===== src/rtl/alu_pkg.sv =====
// Shared types for the pipelined ALU: opcode and logic-op encodings plus the decoded control bundle.
// The ALU_SHADD_EN build reuses the ALU_SHADD encoding declared here.
package alu_pkg;

    typedef enum logic [2:0] {
        ALU_CONSTANT  = 3'd0,
        ALU_ADD_SUB   = 3'd1,
        ALU_SLT_LOGIC = 3'd2,
        ALU_SHIFT     = 3'd3,
        ALU_SHADD     = 3'd4
    } alu_op_t;

    typedef enum logic [1:0] {
        LOGIC_XOR   = 2'd0,
        LOGIC_OR    = 2'd1,
        LOGIC_AND   = 2'd2,
        LOGIC_OTHER = 2'd3
    } logic_op_t;

    typedef struct packed {
        alu_op_t   op;
        logic_op_t logic_op;
        logic      subtract;
        logic      is_slt;
        logic      is_unsigned;
        logic      shift_left;
        logic      shift_arith;
        logic      use_imm;
    } alu_ctrl_t;

endpackage


===== src/rtl/alu_result_fifo.sv =====
// Circular result buffer with registered storage; head data reads as zero while empty.
// DEPTH must be a power of two and at least 2.
module alu_result_fifo #(
    parameter int DEPTH = 4,
    parameter int WIDTH = 8
) (
    input  logic             clk,
    input  logic             rst,
    input  logic             push,
    input  logic [WIDTH-1:0] push_data,
    input  logic             pop,
    output logic             full,
    output logic             empty,
    output logic [WIDTH-1:0] head_data
);

    localparam int AW = $clog2(DEPTH);

    logic [AW:0]      r_wr_ptr;
    logic [AW:0]      r_rd_ptr;
    logic [WIDTH-1:0] r_mem [DEPTH];
    logic             w_push_ok;
    logic             w_pop_ok;

    // Extra pointer bit distinguishes full from empty when the index bits match.
    assign empty     = (r_wr_ptr == r_rd_ptr);
    assign full      = (r_wr_ptr[AW] != r_rd_ptr[AW]) && (r_wr_ptr[AW-1:0] == r_rd_ptr[AW-1:0]);
    assign w_pop_ok  = pop & ~empty;
    assign w_push_ok = push & (~full | w_pop_ok);
    assign head_data = empty ? '0 : r_mem[r_rd_ptr[AW-1:0]];

    always_ff @(posedge clk) begin
        if (rst) begin
            r_wr_ptr <= '0;
            r_rd_ptr <= '0;
        end else begin
            if (w_push_ok) r_wr_ptr <= r_wr_ptr + (AW+1)'(1);
            if (w_pop_ok)  r_rd_ptr <= r_rd_ptr + (AW+1)'(1);
        end
    end

    always_ff @(posedge clk) begin
        if (w_push_ok) r_mem[r_wr_ptr[AW-1:0]] <= push_data;
    end

endmodule


===== src/rtl/alu_pipelined_unit.sv =====
// Pipelined integer ALU: combinational execute, LATENCY result stages, credit-controlled result buffer.
// Defining ALU_SHADD_EN adds the shadd_amt port and Zba shift-and-add on the ALU_SHADD opcode.
module alu_pipelined_unit
    import alu_pkg::*;
#(
    parameter int XLEN         = 32,
    parameter int LATENCY      = 1,
    parameter int RESULT_DEPTH = 4,
    parameter int ID_W         = 3
) (
    input  logic             clk,
    input  logic             rst,
    input  logic             issue_valid,
    output logic             issue_ready,
    input  logic [ID_W-1:0]  issue_id,
    input  alu_op_t          op,
    input  logic_op_t        logic_op,
    input  logic             subtract,
    input  logic             is_slt,
    input  logic             is_unsigned,
    input  logic             shift_left,
    input  logic             shift_arith,
    input  logic             use_imm,
    input  logic [XLEN-1:0]  rs1,
    input  logic [XLEN-1:0]  rs2,
    input  logic [XLEN-1:0]  imm,
    input  logic [XLEN-1:0]  constant,
`ifdef ALU_SHADD_EN
    input  logic [1:0]       shadd_amt,
`endif
    output logic             wb_done,
    output logic [ID_W-1:0]  wb_id,
    output logic [XLEN-1:0]  wb_rd,
    input  logic             wb_ack
);

    localparam int SHW   = $clog2(XLEN);
    localparam int OCC_W = $clog2(RESULT_DEPTH) + 1;

    alu_ctrl_t              w_ctrl;
    logic [XLEN-1:0]        w_b;
    logic [XLEN:0]          w_a_ext;
    logic [XLEN:0]          w_b_ext;
    logic [XLEN:0]          w_sum;
    logic [SHW-1:0]         w_shamt;
    logic [XLEN-1:0]        w_shl;
    logic signed [XLEN:0]   w_shr_src;
    logic [XLEN-1:0]        w_shr;
    logic [XLEN-1:0]        w_result;
    logic                   w_accept;
    logic                   w_pop;
    logic                   w_full;
    logic                   w_empty;
    logic [ID_W+XLEN-1:0]   w_head;

    logic [LATENCY-1:0]     r_v;
    logic [ID_W-1:0]        r_id [LATENCY];
    logic [XLEN-1:0]        r_rd [LATENCY];
    logic [OCC_W-1:0]       r_occ;

    assign w_ctrl = '{op: op, logic_op: logic_op, subtract: subtract, is_slt: is_slt,
                      is_unsigned: is_unsigned, shift_left: shift_left,
                      shift_arith: shift_arith, use_imm: use_imm};

    // The adder is one bit wider so bit XLEN is the signed/unsigned less-than flag.
    assign w_b       = w_ctrl.use_imm ? imm : rs2;
    assign w_a_ext   = {~w_ctrl.is_unsigned & rs1[XLEN-1], rs1};
    assign w_b_ext   = {~w_ctrl.is_unsigned & w_b[XLEN-1], w_b};
    assign w_sum     = w_a_ext + (w_ctrl.subtract ? ~w_b_ext : w_b_ext)
                       + {{XLEN{1'b0}}, w_ctrl.subtract};
    assign w_shamt   = w_b[SHW-1:0];
    assign w_shl     = rs1 << w_shamt;
    assign w_shr_src = {w_ctrl.shift_arith & rs1[XLEN-1], rs1};
    assign w_shr     = XLEN'(w_shr_src >>> w_shamt);

    always_comb begin
        w_result = '0;
        case (w_ctrl.op)
            ALU_CONSTANT: w_result = constant;
`ifdef ALU_SHADD_EN
            ALU_ADD_SUB:  w_result = w_sum[XLEN-1:0];
            ALU_SHADD:    w_result = (rs1 << shadd_amt) + rs2;
`else
            ALU_ADD_SUB, ALU_SHADD: w_result = w_sum[XLEN-1:0];
`endif
            ALU_SLT_LOGIC: begin
                if (w_ctrl.is_slt) begin
                    w_result = {{(XLEN-1){1'b0}}, w_sum[XLEN]};
                end else begin
                    case (w_ctrl.logic_op)
                        LOGIC_XOR: w_result = rs1 ^ w_b;
                        LOGIC_OR:  w_result = rs1 | w_b;
                        LOGIC_AND: w_result = rs1 & w_b;
                        default:   w_result = w_sum[XLEN-1:0];
                    endcase
                end
            end
            ALU_SHIFT: begin
                if (w_ctrl.shift_left) w_result = w_shl;
                else                   w_result = w_shr;
            end
            default: w_result = '0;
        endcase
    end

    // Result stages shift every cycle; no stall is ever needed because credits reserve buffer space.
    always_ff @(posedge clk) begin
        if (rst) begin
            r_v <= '0;
            for (int i = 0; i < LATENCY; i++) begin
                r_id[i] <= '0;
                r_rd[i] <= '0;
            end
        end else begin
            r_v[0] <= w_accept;
            if (w_accept) begin
                r_id[0] <= issue_id;
                r_rd[0] <= w_result;
            end
            for (int i = 1; i < LATENCY; i++) begin
                r_v[i]  <= r_v[i-1];
                r_id[i] <= r_id[i-1];
                r_rd[i] <= r_rd[i-1];
            end
        end
    end

    always_ff @(posedge clk) begin
        if (rst)                       r_occ <= '0;
        else if (w_accept && !w_pop)   r_occ <= r_occ + OCC_W'(1);
        else if (!w_accept && w_pop)   r_occ <= r_occ - OCC_W'(1);
        else                           r_occ <= r_occ;
    end

    assign issue_ready = (r_occ < OCC_W'(RESULT_DEPTH)) && !w_full;
    assign w_accept    = issue_valid & issue_ready;
    assign w_pop       = wb_ack & wb_done;
    assign wb_done     = ~w_empty;
    assign wb_id       = w_head[ID_W+XLEN-1:XLEN];
    assign wb_rd       = w_head[XLEN-1:0];

    alu_result_fifo #(
        .DEPTH (RESULT_DEPTH),
        .WIDTH (ID_W + XLEN)
    ) u_fifo (
        .clk       (clk),
        .rst       (rst),
        .push      (r_v[LATENCY-1]),
        .push_data ({r_id[LATENCY-1], r_rd[LATENCY-1]}),
        .pop       (w_pop),
        .full      (w_full),
        .empty     (w_empty),
        .head_data (w_head)
    );

endmodule


===== config.mk =====
export PLATFORM = ihp-sg13g2
export DESIGN_NAME = alu_pipelined_unit
export DESIGN_NICKNAME = d
export VERILOG_FILES = /design/src/rtl/alu_pkg.sv /design/src/rtl/alu_result_fifo.sv /design/src/rtl/alu_pipelined_unit.sv
export SDC_FILE = /design/constraint.sdc
export NUM_CORES = 1
export LEC_CHECK = 0
export BUFFER_PORTS_ARGS = -buffer_cell sg13g2_buf_2
export CAP_MARGIN = 20
export CORE_MARGIN = 20
export CORE_UTILIZATION = 67
export CTS_CLUSTER_DIAMETER = 80
export CTS_CLUSTER_SIZE = 5
export DETAILED_ROUTE_END_ITERATION = 7
export PLACE_DENSITY = 0.89
export REMOVE_ABC_BUFFERS = 1
export SYNTH_ARGS = -nofsm -noshare
export SYNTH_HDL_FRONTEND = slang
export SYNTH_SLANG_ARGS = --single-unit
export TNS_END_PERCENT = 50

===== constraint.sdc =====
create_clock -name clk -period 8.7 [get_ports clk]
set_input_delay 1.74 -clock clk [delete_from_list [all_inputs] [get_ports clk]]
set_output_delay 1.74 -clock clk [all_outputs]
set_load 0.005 [all_outputs]

==> impl_metrics.json, run 1 <==
{
  "nets": 2675,
  "finalHoldViolations": 0,
  "start_kind": "input pin",
  "place.gp.congestion": 0.613,
  "dr.pass1.iters": 4,
  "maxCapViolCount": 0,
  "yosysTopAreaCell": "dfrbpq_1",
  "worstPathArrival_ns": 5.52,
  "holdWs_ns": 0.319,
  "cts_tree": "built",
  "place_ws_ns": 3.11,
  "post-cts-setup-buffer-count": 0,
  "yosysMostFrequentCell": "mux2_1",
  "clk_path_buf_depth": 3,
  "drc": 0,
  "portBuffers": 182,
  "relSlewSlack_pct": 78.8,
  "io_pins": 183,
  "yosys.area.top_type_share_pct": 29.5,
  "drive_gt1_share_pct": 9.52,
  "finalSetupViolCount": 0,
  "fillers": 1980,
  "ys_ff_latch": 187,
  "syn_to_final_growth_pct": 11.9,
  "synth_warnings": 1,
  "skew_ns": 0.0154,
  "cts.sinks": 187,
  "fp.dieW_um": 255,
  "yosysSeqAreaShare_pct": 29.5,
  "drt-wirelength-per-cell_um": 31.5,
  "diodes": 0,
  "rsz0062_at_grt": "no",
  "power_w": 0.00292,
  "synth.avg_cell_area_um2": 14.2,
  "post_cts_resized": 0,
  "ant_nets": 0,
  "drv_fanout": 1,
  "leakagePower_nw": 893,
  "worst_pin_slew_ns": 0.533,
  "violations": "fanout limit",
  "vias": 17700,
  "grt_overflow": 0,
  "initial_utilization_pct": 68.2,
  "syn-cell-area_um2": 31000,
  "grtUsageTotal_pct": 15.7,
  "finalSetupTns_ns": 0,
  "slew_viol_final": 0,
  "vdd_drop_max_mv": 1.10,
  "grt_max_degree": 17,
  "p_per_area_nw_per_um2": 84.1,
  "avgViaCountPerCell": 7.00,
  "clkTransAtPathRegs_ns": 0.03,
  "die_h_um": 255,
  "numCtsBuffers": 49,
  "first_iter_violations": 1884,
  "setup_ws_ns": 3.41,
  "insertion_delay_ns": 0.38,
  "path_max_fanout": 8,
  "yosysUniqueCellTypes": 35,
  "grt_pass1_vias": 16800,
  "ys_top_cells_by_area": "dfrbpq_1 (30%), mux2_1 (16%), o21ai_1 (7.3%), nor2_1 (5.2%), a21oi_1 (5.2%)",
  "place_inst": 2478,
  "critical_path_required_ns": 8.93,
  "grt_pass1_wl_um": 120000,
  "layoutNonFillerInstCount": 2532,
  "crit_type": "input pin to flop",
  "dp_hpwl_um": 62200,
  "grt_antenna_before_repair": 0,
  "hold_buffers": 0,
  "synthCells": 2178,
  "cts-root-buf": "buf_8",
  "taps": 0,
  "dieArea_um2": 65100,
  "htree_levels": 5,
  "fin_crit_ns": 5.29,
  "yosys-top-cells-count": "mux2_1 (266), o21ai_1 (249), nor2_1 (224), buf_1 (222), dfrbpq_1 (187)",
  "rows": 56,
  "period_share_pct": 60.8,
  "hp-class": "flop to flop",
  "drt_wl_total_um": 79800,
  "core_area_um2": 45500,
  "ys_dominant_reg_cell": "dfrbpq_1",
  "fmax_ghz": 0.189,
  "cp-end-kind": "flop",
  "status": "finished with violations"
}
flip-flops by register name, indices dropped and copies added, names as in the netlist, named ones only:
register         cells
u_fifo.r_mem       140
u_fifo.r_rd_ptr      3
r_rd                32
r_v                  1
u_fifo.r_wr_ptr      3
r_occ                3
r_id                 3
metrics by stage:
| stage | utilization [%] | area, µm² |
|---|---|---|
| after global placement | 72.9 | 33200 |
| after floorplan | - | 30000 |
| after global routing | 76.2 | 34700 |
| final | 76.2 | 34700 |
| after CTS | 76.2 | 34700 |
| after detailed placement | 72.9 | 33200 |
cell families (layout without fill, tap and decap cells):
family / count (synthesis) / in the layout / synth area share, %
AND/OR/NAND/NOR: 674 / 674 / 17.9
flip-flops: 187 / 187 / 29.5
buffers and inverters: 325 / 493 / 8.51
multiplexers: 308 / 308 / 20.7
other: 1 / 187 / 0.0234
AO/OA/AOI/OAI: 574 / 574 / 18.2
XOR/XNOR: 109 / 109 / 5.10
critical path: stages:
cell	delay, ns
buf_2	0.06
buf_1	0.17
buf_1	0.19
buf_1	0.21
buf_1	0.23
buf_1	0.21
buf_1	0.19
mux2_1	0.28
xnor2_1	0.24
and2_1	0.14
a21oi_1	0.09
or3_1	0.18
and3_1	0.09
nor3_1	0.08
o21ai_1	0.18
a21o_1	0.17
a221oi_1	0.43
a21oi_1	0.21
o21ai_1	0.13
nor2b_1	0.12
a221oi_1	0.07
o21ai_1	0.12
power breakdown:
part	switching, W	total, W	internal, W
combinational	0.000412	0.000768	0.000356
clock	0.000280	0.000828	0.000548
sequential	0.0000472	0.00132	0.00128
metal layers:
metal,global-route usage (%),wire [µm],vias to the layer above
Metal1,-,-,8308
Metal5,0.106,349,-
Metal2,41.5,40200,8228
Metal3,21.8,31300,1164
Metal4,1.88,7980,34
cells in the final DEF, fill, tap and decap left out, drive strengths merged, types with 6 or more instances in the layout:
cell / synthesis / layout
tiehi: 1 / 187
a22oi: 82 / 82
nor2: 226 / 226
nand2: 173 / 173
inv: 43 / 48
nor4: 12 / 12
o21ai: 249 / 249
and2: 61 / 61
a21oi: 183 / 183
nand2b: 17 / 17
xnor2: 94 / 94
mux2: 266 / 266
a221oi: 33 / 33
a21o: 27 / 27
nor2b: 41 / 41
or2: 13 / 13
mux4: 42 / 42
nor3: 51 / 51
nand3: 54 / 54
buf: 282 / 445
and3: 9 / 9
dfrbpq: 187 / 187
nand4: 6 / 6
xor2: 15 / 15
layout make-up:
type	count	area (µm²)	area share [%]
multi-input combinational	1665	19200	55.4
sequential	187	9160	26.4
timing repair buffer	396	3200	9.23
clock buffer	49	1500	4.33
tie	187	1360	3.91
inverter	43	234	0.674
clock inverter	5	27.2	0.0784
path summary, 6_finish.rpt:
kind / from / end / slack (ns) / cells past startpoint
worst min register to register: u_fifo.r_mem[0][10] / u_fifo.r_mem[0][10] / 0.32 / 1
worst max register to register: u_fifo.r_wr_ptr[0] / u_fifo.r_mem[0][14] / 6.30 / 10
worst min-delay path: u_fifo.r_mem[0][10] / u_fifo.r_mem[0][10] / 0.32 / 1
worst max-delay path: use_imm / r_rd[0][0] / 3.41 / 22
Power figures use the tool's default switching activity.
==> run 2: changes to the inputs <==
--- a/config.mk
+++ b/config.mk
@@ -8,11 +8,11 @@
 export BUFFER_PORTS_ARGS = -buffer_cell sg13g2_buf_2
 export CAP_MARGIN = 20
 export CORE_MARGIN = 20
-export CORE_UTILIZATION = 67
+export CORE_UTILIZATION = 56
 export CTS_CLUSTER_DIAMETER = 80
 export CTS_CLUSTER_SIZE = 5
 export DETAILED_ROUTE_END_ITERATION = 7
-export PLACE_DENSITY = 0.89
+export PLACE_DENSITY = 0.8
 export REMOVE_ABC_BUFFERS = 1
 export SYNTH_ARGS = -nofsm -noshare
 export SYNTH_HDL_FRONTEND = slang
==> constraint.sdc (replaced) <==
create_clock -name clk -period 4.8 [get_ports clk]
set_input_delay 0.96 -clock clk [delete_from_list [all_inputs] [get_ports clk]]
set_output_delay 0.96 -clock clk [all_outputs]
set_load 0.005 [all_outputs]
==> run 2 against run 1 <==
Against the previous run: the flow still finishes with violations (fanout limit); via count shrank 2.3%; die area rose by 16%; combinational power is 80% higher; non-clock buffer count is 15 higher; count of clock-buffer cells in the layout unchanged; critical path depth decreased by 3; first-iteration DRC count down 21%; cell count up 0.59%; cell area is 0.32% higher; setup slack lost 2.4 ns; routed wire length fell by 1.2%; largest cell class unchanged; largest power group unchanged; highest routed layer unchanged.
==> impl_metrics.json, run 2 (synthesis results as in run 1) <==
{
  "taps": 0,
  "hp-class": "flop to flop",
  "drc": 0,
  "insertion_delay_ns": 0.38,
  "grt_antenna_before_repair": 1,
  "critical_path_required_ns": 5.05,
  "worstPathArrival_ns": 4.08,
  "finalSetupTns_ns": 0,
  "grt_pass1_wl_um": 118000,
  "layoutNonFillerInstCount": 2547,
  "fin_crit_ns": 3.84,
  "hold_buffers": 0,
  "fp.dieW_um": 275,
  "seq_power_share_pct": 45.4,
  "clockPowerShare_pct": 28.4,
  "nets": 2690,
  "finalSetupViolCount": 0,
  "diodes": 0,
  "dieArea_um2": 75800,
  "relSlewSlack_pct": 78.9,
  "drive_gt1_share_pct": 9.50,
  "crit_type": "input pin to flop",
  "fin_util_pct": 64.2,
  "die_h_um": 275,
  "start_kind": "input pin",
  "initial_utilization_pct": 57.2,
  "leakagePower_nw": 1400,
  "grtUsageTotal_pct": 13.2,
  "clk_path_buf_depth": 3,
  "switching_share_pct": 25.0,
  "vias": 17300,
  "post_cts_resized": 0,
  "core_area_um2": 54200,
  "drt_wl_total_um": 78900,
  "grt_overflow": 0,
  "place.gp.congestion": 0.615,
  "p_per_area_nw_per_um2": 151,
  "htree_levels": 5,
  "drv_fanout": 1,
  "cts.sinks": 187,
  "layout_commonest_cell": "mux2_1",
  "largest_register_ffs": 140,
  "finalHoldViolations": 0,
  "cts-root-buf": "buf_8",
  "portBuffers": 182,
  "first_iter_violations": 1479,
  "syn_to_final_growth_pct": 12.2,
  "path_max_fanout": 8,
  "skew_ns": 0.0163,
  "status": "finished with violations",
  "post-cts-setup-buffer-count": 0,
  "grt_pass1_vias": 16800,
  "ant_nets": 0,
  "worst_pin_slew_ns": 0.529,
  "dr.pass1.iters": 5,
  "cts_tree": "built",
  "period_share_pct": 79.9,
  "violations": "fanout limit",
  "dp_hpwl_um": 63200,
  "power.net_switching_w": 0.00131,
  "place_inst": 2493,
  "drt-wirelength-per-cell_um": 31.0,
  "maxCapViolCount": 0,
  "cp-end-kind": "flop",
  "vdd_drop_max_mv": 2.34,
  "pwr-share-comb_pct": 26.1,
  "rsz0062_at_grt": "no",
  "power_w": 0.00527,
  "clkTransAtPathRegs_ns": 0.03,
  "io_pins": 183,
  "avgViaCountPerCell": 6.80,
  "layout_common_cells": "mux2_1 (266), o21ai_1 (249), buf_1 (228)",
  "numCtsBuffers": 49,
  "rows": 61,
  "fmax_ghz": 0.261,
  "ff2ff_setup_slack_ns": 2.24,
  "grt_max_degree": 17,
  "internal_power_w": 0.00395,
  "slew_viol_final": 0
}
## run 2: final cells by class
cell class	instances	area [µm²]
Inverter	43	234
Clock buffer	49	1500
Tie cell	187	1360
Sequential cell	187	9160
Clock inverter	5	27.2
Fill cell	2804	19400
Timing Repair Buffer	411	3310
Multi-Input combinational cell	1665	19200
## run 2: layer usage
metal	wire length, µm	global-route usage [%]	up-vias
Metal1	-	-	8330
Metal2	39300	33.4	8071
Metal3	33000	20.0	900
Metal4	6420	0.896	22
Metal5	91	0	-
## run 2: final timing paths
path	start	to	cells past startpoint
max	use_imm	r_rd[0][26]	19
min	u_fifo.r_mem[3][9]	u_fifo.r_mem[3][9]	1
max reg2reg	u_fifo.r_wr_ptr[1]	r_rd[0][26]	10
min reg2reg	u_fifo.r_mem[3][9]	u_fifo.r_mem[3][9]	1
## run 2: worst max-delay path, stage by stage
cell      delay, ns
buf_2          0.08
buf_1          0.22
buf_1          0.17
mux2_1         0.26
xnor2_1        0.16
or3_1          0.16
a22oi_1        0.13
and2_1         0.13
a221oi_1       0.07
buf_1          0.17
a22oi_1        0.25
a21oi_2        0.08
nor4_2         0.29
and4_1         0.23
o21ai_1        0.26
nor4_2         0.20
nor3_1         0.08
xnor2_1        0.10
o21ai_1        0.09
## run 2: power by group through the flow
stage	Combinational (W)	Clock, W	Sequential [W]
2_1_floorplan	0.000959	0	0.00240
3_3_place_gp	0.00131	0	0.00240
3_5_place_dp	0.00134	0	0.00241
4_1_cts	0.00135	0.00150	0.00239
5_1_grt	0.00148	0.00156	0.00240
6_report	0.00138	0.00150	0.00239
## run 2: per-stage QoR
step	hold slack, ns	worst slack [ns]	area [µm²]
2_1_floorplan	0.292	0.549	30000
3_5_place_dp	0.309	0.607	33300
6_report	0.317	0.963	34800
3_3_place_gp	0.308	0.750	33300
5_1_grt	0.325	0.720	34800
4_1_cts	0.318	0.994	34800
==> run 3: changes to the inputs <==
--- a/config.mk
+++ b/config.mk
@@ -8,11 +8,11 @@
 export BUFFER_PORTS_ARGS = -buffer_cell sg13g2_buf_2
 export CAP_MARGIN = 20
 export CORE_MARGIN = 20
-export CORE_UTILIZATION = 56
+export CORE_UTILIZATION = 62
 export CTS_CLUSTER_DIAMETER = 80
 export CTS_CLUSTER_SIZE = 5
 export DETAILED_ROUTE_END_ITERATION = 7
-export PLACE_DENSITY = 0.8
+export PLACE_DENSITY = 0.84
 export REMOVE_ABC_BUFFERS = 1
 export SYNTH_ARGS = -nofsm -noshare
 export SYNTH_HDL_FRONTEND = slang
==> constraint.sdc (replaced) <==
create_clock -name clk -period 3.6 [get_ports clk]
set_input_delay 0.72 -clock clk [delete_from_list [all_inputs] [get_ports clk]]
set_output_delay 0.72 -clock clk [all_outputs]
set_load 0.005 [all_outputs]
==> run 3 against run 2 <==
Against the previous run: the flow still finishes with violations (fanout limit); non-clock buffer count grew 43; combinational power up 36%; setup slack got worse by 0.81 ns; flip-flop and latch count unchanged; sequential power is 33% higher; global-route usage up 1.2 points; register-to-register slack got worse by 0.99 ns; clock skew fell by 0.0070 ns; clock power grew 32%; die area fell by 8.3%; critical path depth up 1; cell area grew 1.2%; largest cell class unchanged.
==> impl_metrics.json, run 3 (synthesis results as in run 1) <==
{
  "status": "finished with violations",
  "violations": "fanout limit",
  "grtUsageTotal_pct": 14.3,
  "fillers": 2241,
  "leakagePower_nw": 1080,
  "ant_nets": 0,
  "drv_fanout": 1,
  "dieArea_um2": 69500,
  "dr.pass1.iters": 5,
  "grt_pass1_vias": 16900,
  "period_share_pct": 95.6,
  "cts_tree": "built",
  "avgViaCountPerCell": 6.84,
  "slew_viol_final": 0,
  "grt_util_metal3_pct": 20.8,
  "vdd_drop_max_mv": 3.93,
  "grt_max_degree": 17,
  "cp-end-kind": "flop",
  "syn_to_final_growth_pct": 13.5,
  "post_cts_resized": 0,
  "taps": 0,
  "cp-endpoint": "r_rd[0][0]",
  "reg2reg_depth": 11,
  "grt_overflow": 0,
  "nets": 2733,
  "metal2_usage_pct": 37.2,
  "wl_metal3_um": 32000,
  "fin_crit_ns": 3.44,
  "critical_path_required_ns": 3.84,
  "top_usage_layer": "Metal2",
  "initial_utilization_pct": 63.4,
  "cts.sinks": 187,
  "path_max_fanout": 8,
  "crit_type": "input pin to flop",
  "htree_levels": 5,
  "largest_register_ffs": 140,
  "finalSetupTns_ns": 0,
  "vias": 17700,
  "core_area_um2": 48900,
  "dpl-instance-area_um2": 33700,
  "drc": 0,
  "die_h_um": 264,
  "first_iter_violations": 1489,
  "numCtsBuffers": 49,
  "dp_hpwl_um": 62600,
  "metal2_length_um": 38700,
  "clkTransAtPathRegs_ns": 0.03,
  "skew_ns": 0.00928,
  "crit_start": "use_imm",
  "r2r_end": "r_rd[0][23]",
  "finalSetupViolCount": 0,
  "reg2reg_from": "u_fifo.r_rd_ptr[0]",
  "portBuffers": 182,
  "drive_gt1_share_pct": 9.88,
  "insertion_delay_ns": 0.37,
  "p_per_area_nw_per_um2": 200,
  "fmax_ghz": 0.290,
  "layoutNonFillerInstCount": 2590,
  "worst_pin_slew_ns": 0.560,
  "fp.dieW_um": 264,
  "drt-wirelength-per-cell_um": 30.1,
  "finalHoldViolations": 0,
  "hp-class": "flop to flop",
  "grt_pass1_wl_um": 118000,
  "cts-root-buf": "buf_8",
  "gr-usage-metal4_pct": 1.24,
  "layout_common_cells": "mux2_1 (266), buf_1 (257), o21ai_1 (249)",
  "drt_wl_total_um": 77800,
  "diodes": 0,
  "rows": 58,
  "stdcell_area_um2": 35200,
  "start_kind": "input pin",
  "setup_ws_ns": 0.157,
  "power_w": 0.00704,
  "io_pins": 183,
  "layout_commonest_cell": "mux2_1",
  "place.gp.congestion": 0.603,
  "wl_metal4_um": 7110,
  "relSlewSlack_pct": 77.7,
  "ff2ff_setup_slack_ns": 1.25,
  "place_inst": 2533,
  "grt_antenna_before_repair": 1,
  "clk_path_buf_depth": 3,
  "maxCapViolCount": 0,
  "worstPathArrival_ns": 3.68,
  "place_ws_ns": -0.145
}
## run 3: cell types whose count changed in the layout (fill, tap and decap cells not counted)
cell / delta
buf_2: +9
buf_1: +29
buf_8: +4
buf_4: +1
## run 3: layout make-up
cell class,instances,area [µm²],area share (%)
multi-input combinational,1665,19200,54.6
clock inverter,5,27.2,0.0773
sequential,187,9160,26.0
timing repair buffer,454,3720,10.6
clock buffer,49,1500,4.27
tie,187,1360,3.85
inverter,43,234,0.665
## run 3: worst min-delay path by stage
stage / from / end / slack, ns / cells past startpoint
finish: u_fifo.r_mem[1][1] / u_fifo.r_mem[1][1] / 0.32 / 1
global route: u_fifo.r_mem[3][4] / u_fifo.r_mem[3][4] / 0.33 / 1
CTS: u_fifo.r_mem[1][1] / u_fifo.r_mem[1][1] / 0.32 / 1
detailed placement: u_fifo.r_mem[0][8] / u_fifo.r_mem[0][8] / 0.31 / 1
global placement: u_fifo.r_mem[2][25] / u_fifo.r_mem[2][25] / 0.31 / 1
floorplan: r_rd[0][2] / r_rd[0][2] / 0.29 / 2
## run 3: worst max-delay path, cell delays in order
cell      delay (ns)
buf_2           0.11
buf_4           0.16
mux2_1          0.25
a21o_1          0.15
a221oi_1        0.35
nor4_1          0.15
or4_1           0.24
nand4_1         0.09
o21ai_1         0.08
o21ai_1         0.28
buf_1           0.15
and3_1          0.14
a221oi_1        0.04
buf_2           0.13
buf_1           0.09
nor2_1          0.10
nor2_2          0.07
a21o_1          0.12
a221oi_1        0.16
o21ai_1         0.09
## run 3: stage by stage
step | hold slack, ns | util [%]
5_1_grt | 0.327 | 72.0
3_5_place_dp | 0.310 | 68.8
4_1_cts | 0.318 | 71.9
3_3_place_gp | 0.308 | 68.8
2_1_floorplan | 0.292 | -
6_report | 0.316 | 72.0
## run 3: repair_timing
action,4_1_cts,5_1_grt
setup endpoints to repair,0,2
setup buffers,0,3
hold buffers,0,0
## run 3: power by group
| group | switching [W] | internal (W) |
|---|---|---|
| Combinational | 0.000986 | 0.000883 |
| Sequential | 0.000108 | 0.00308 |
| Clock | 0.000657 | 0.00132 |
| Total | 0.00175 | 0.00529 |
## run 3: per-layer routing
| layer | vias to the layer above | part of all wire (%) |
|---|---|---|
| Metal1 | 8428 | - |
| Metal2 | 8235 | 50 |
| Metal3 | 1051 | 41 |
| Metal4 | 8 | 9.1 |
| Metal5 | - | 0.071 |
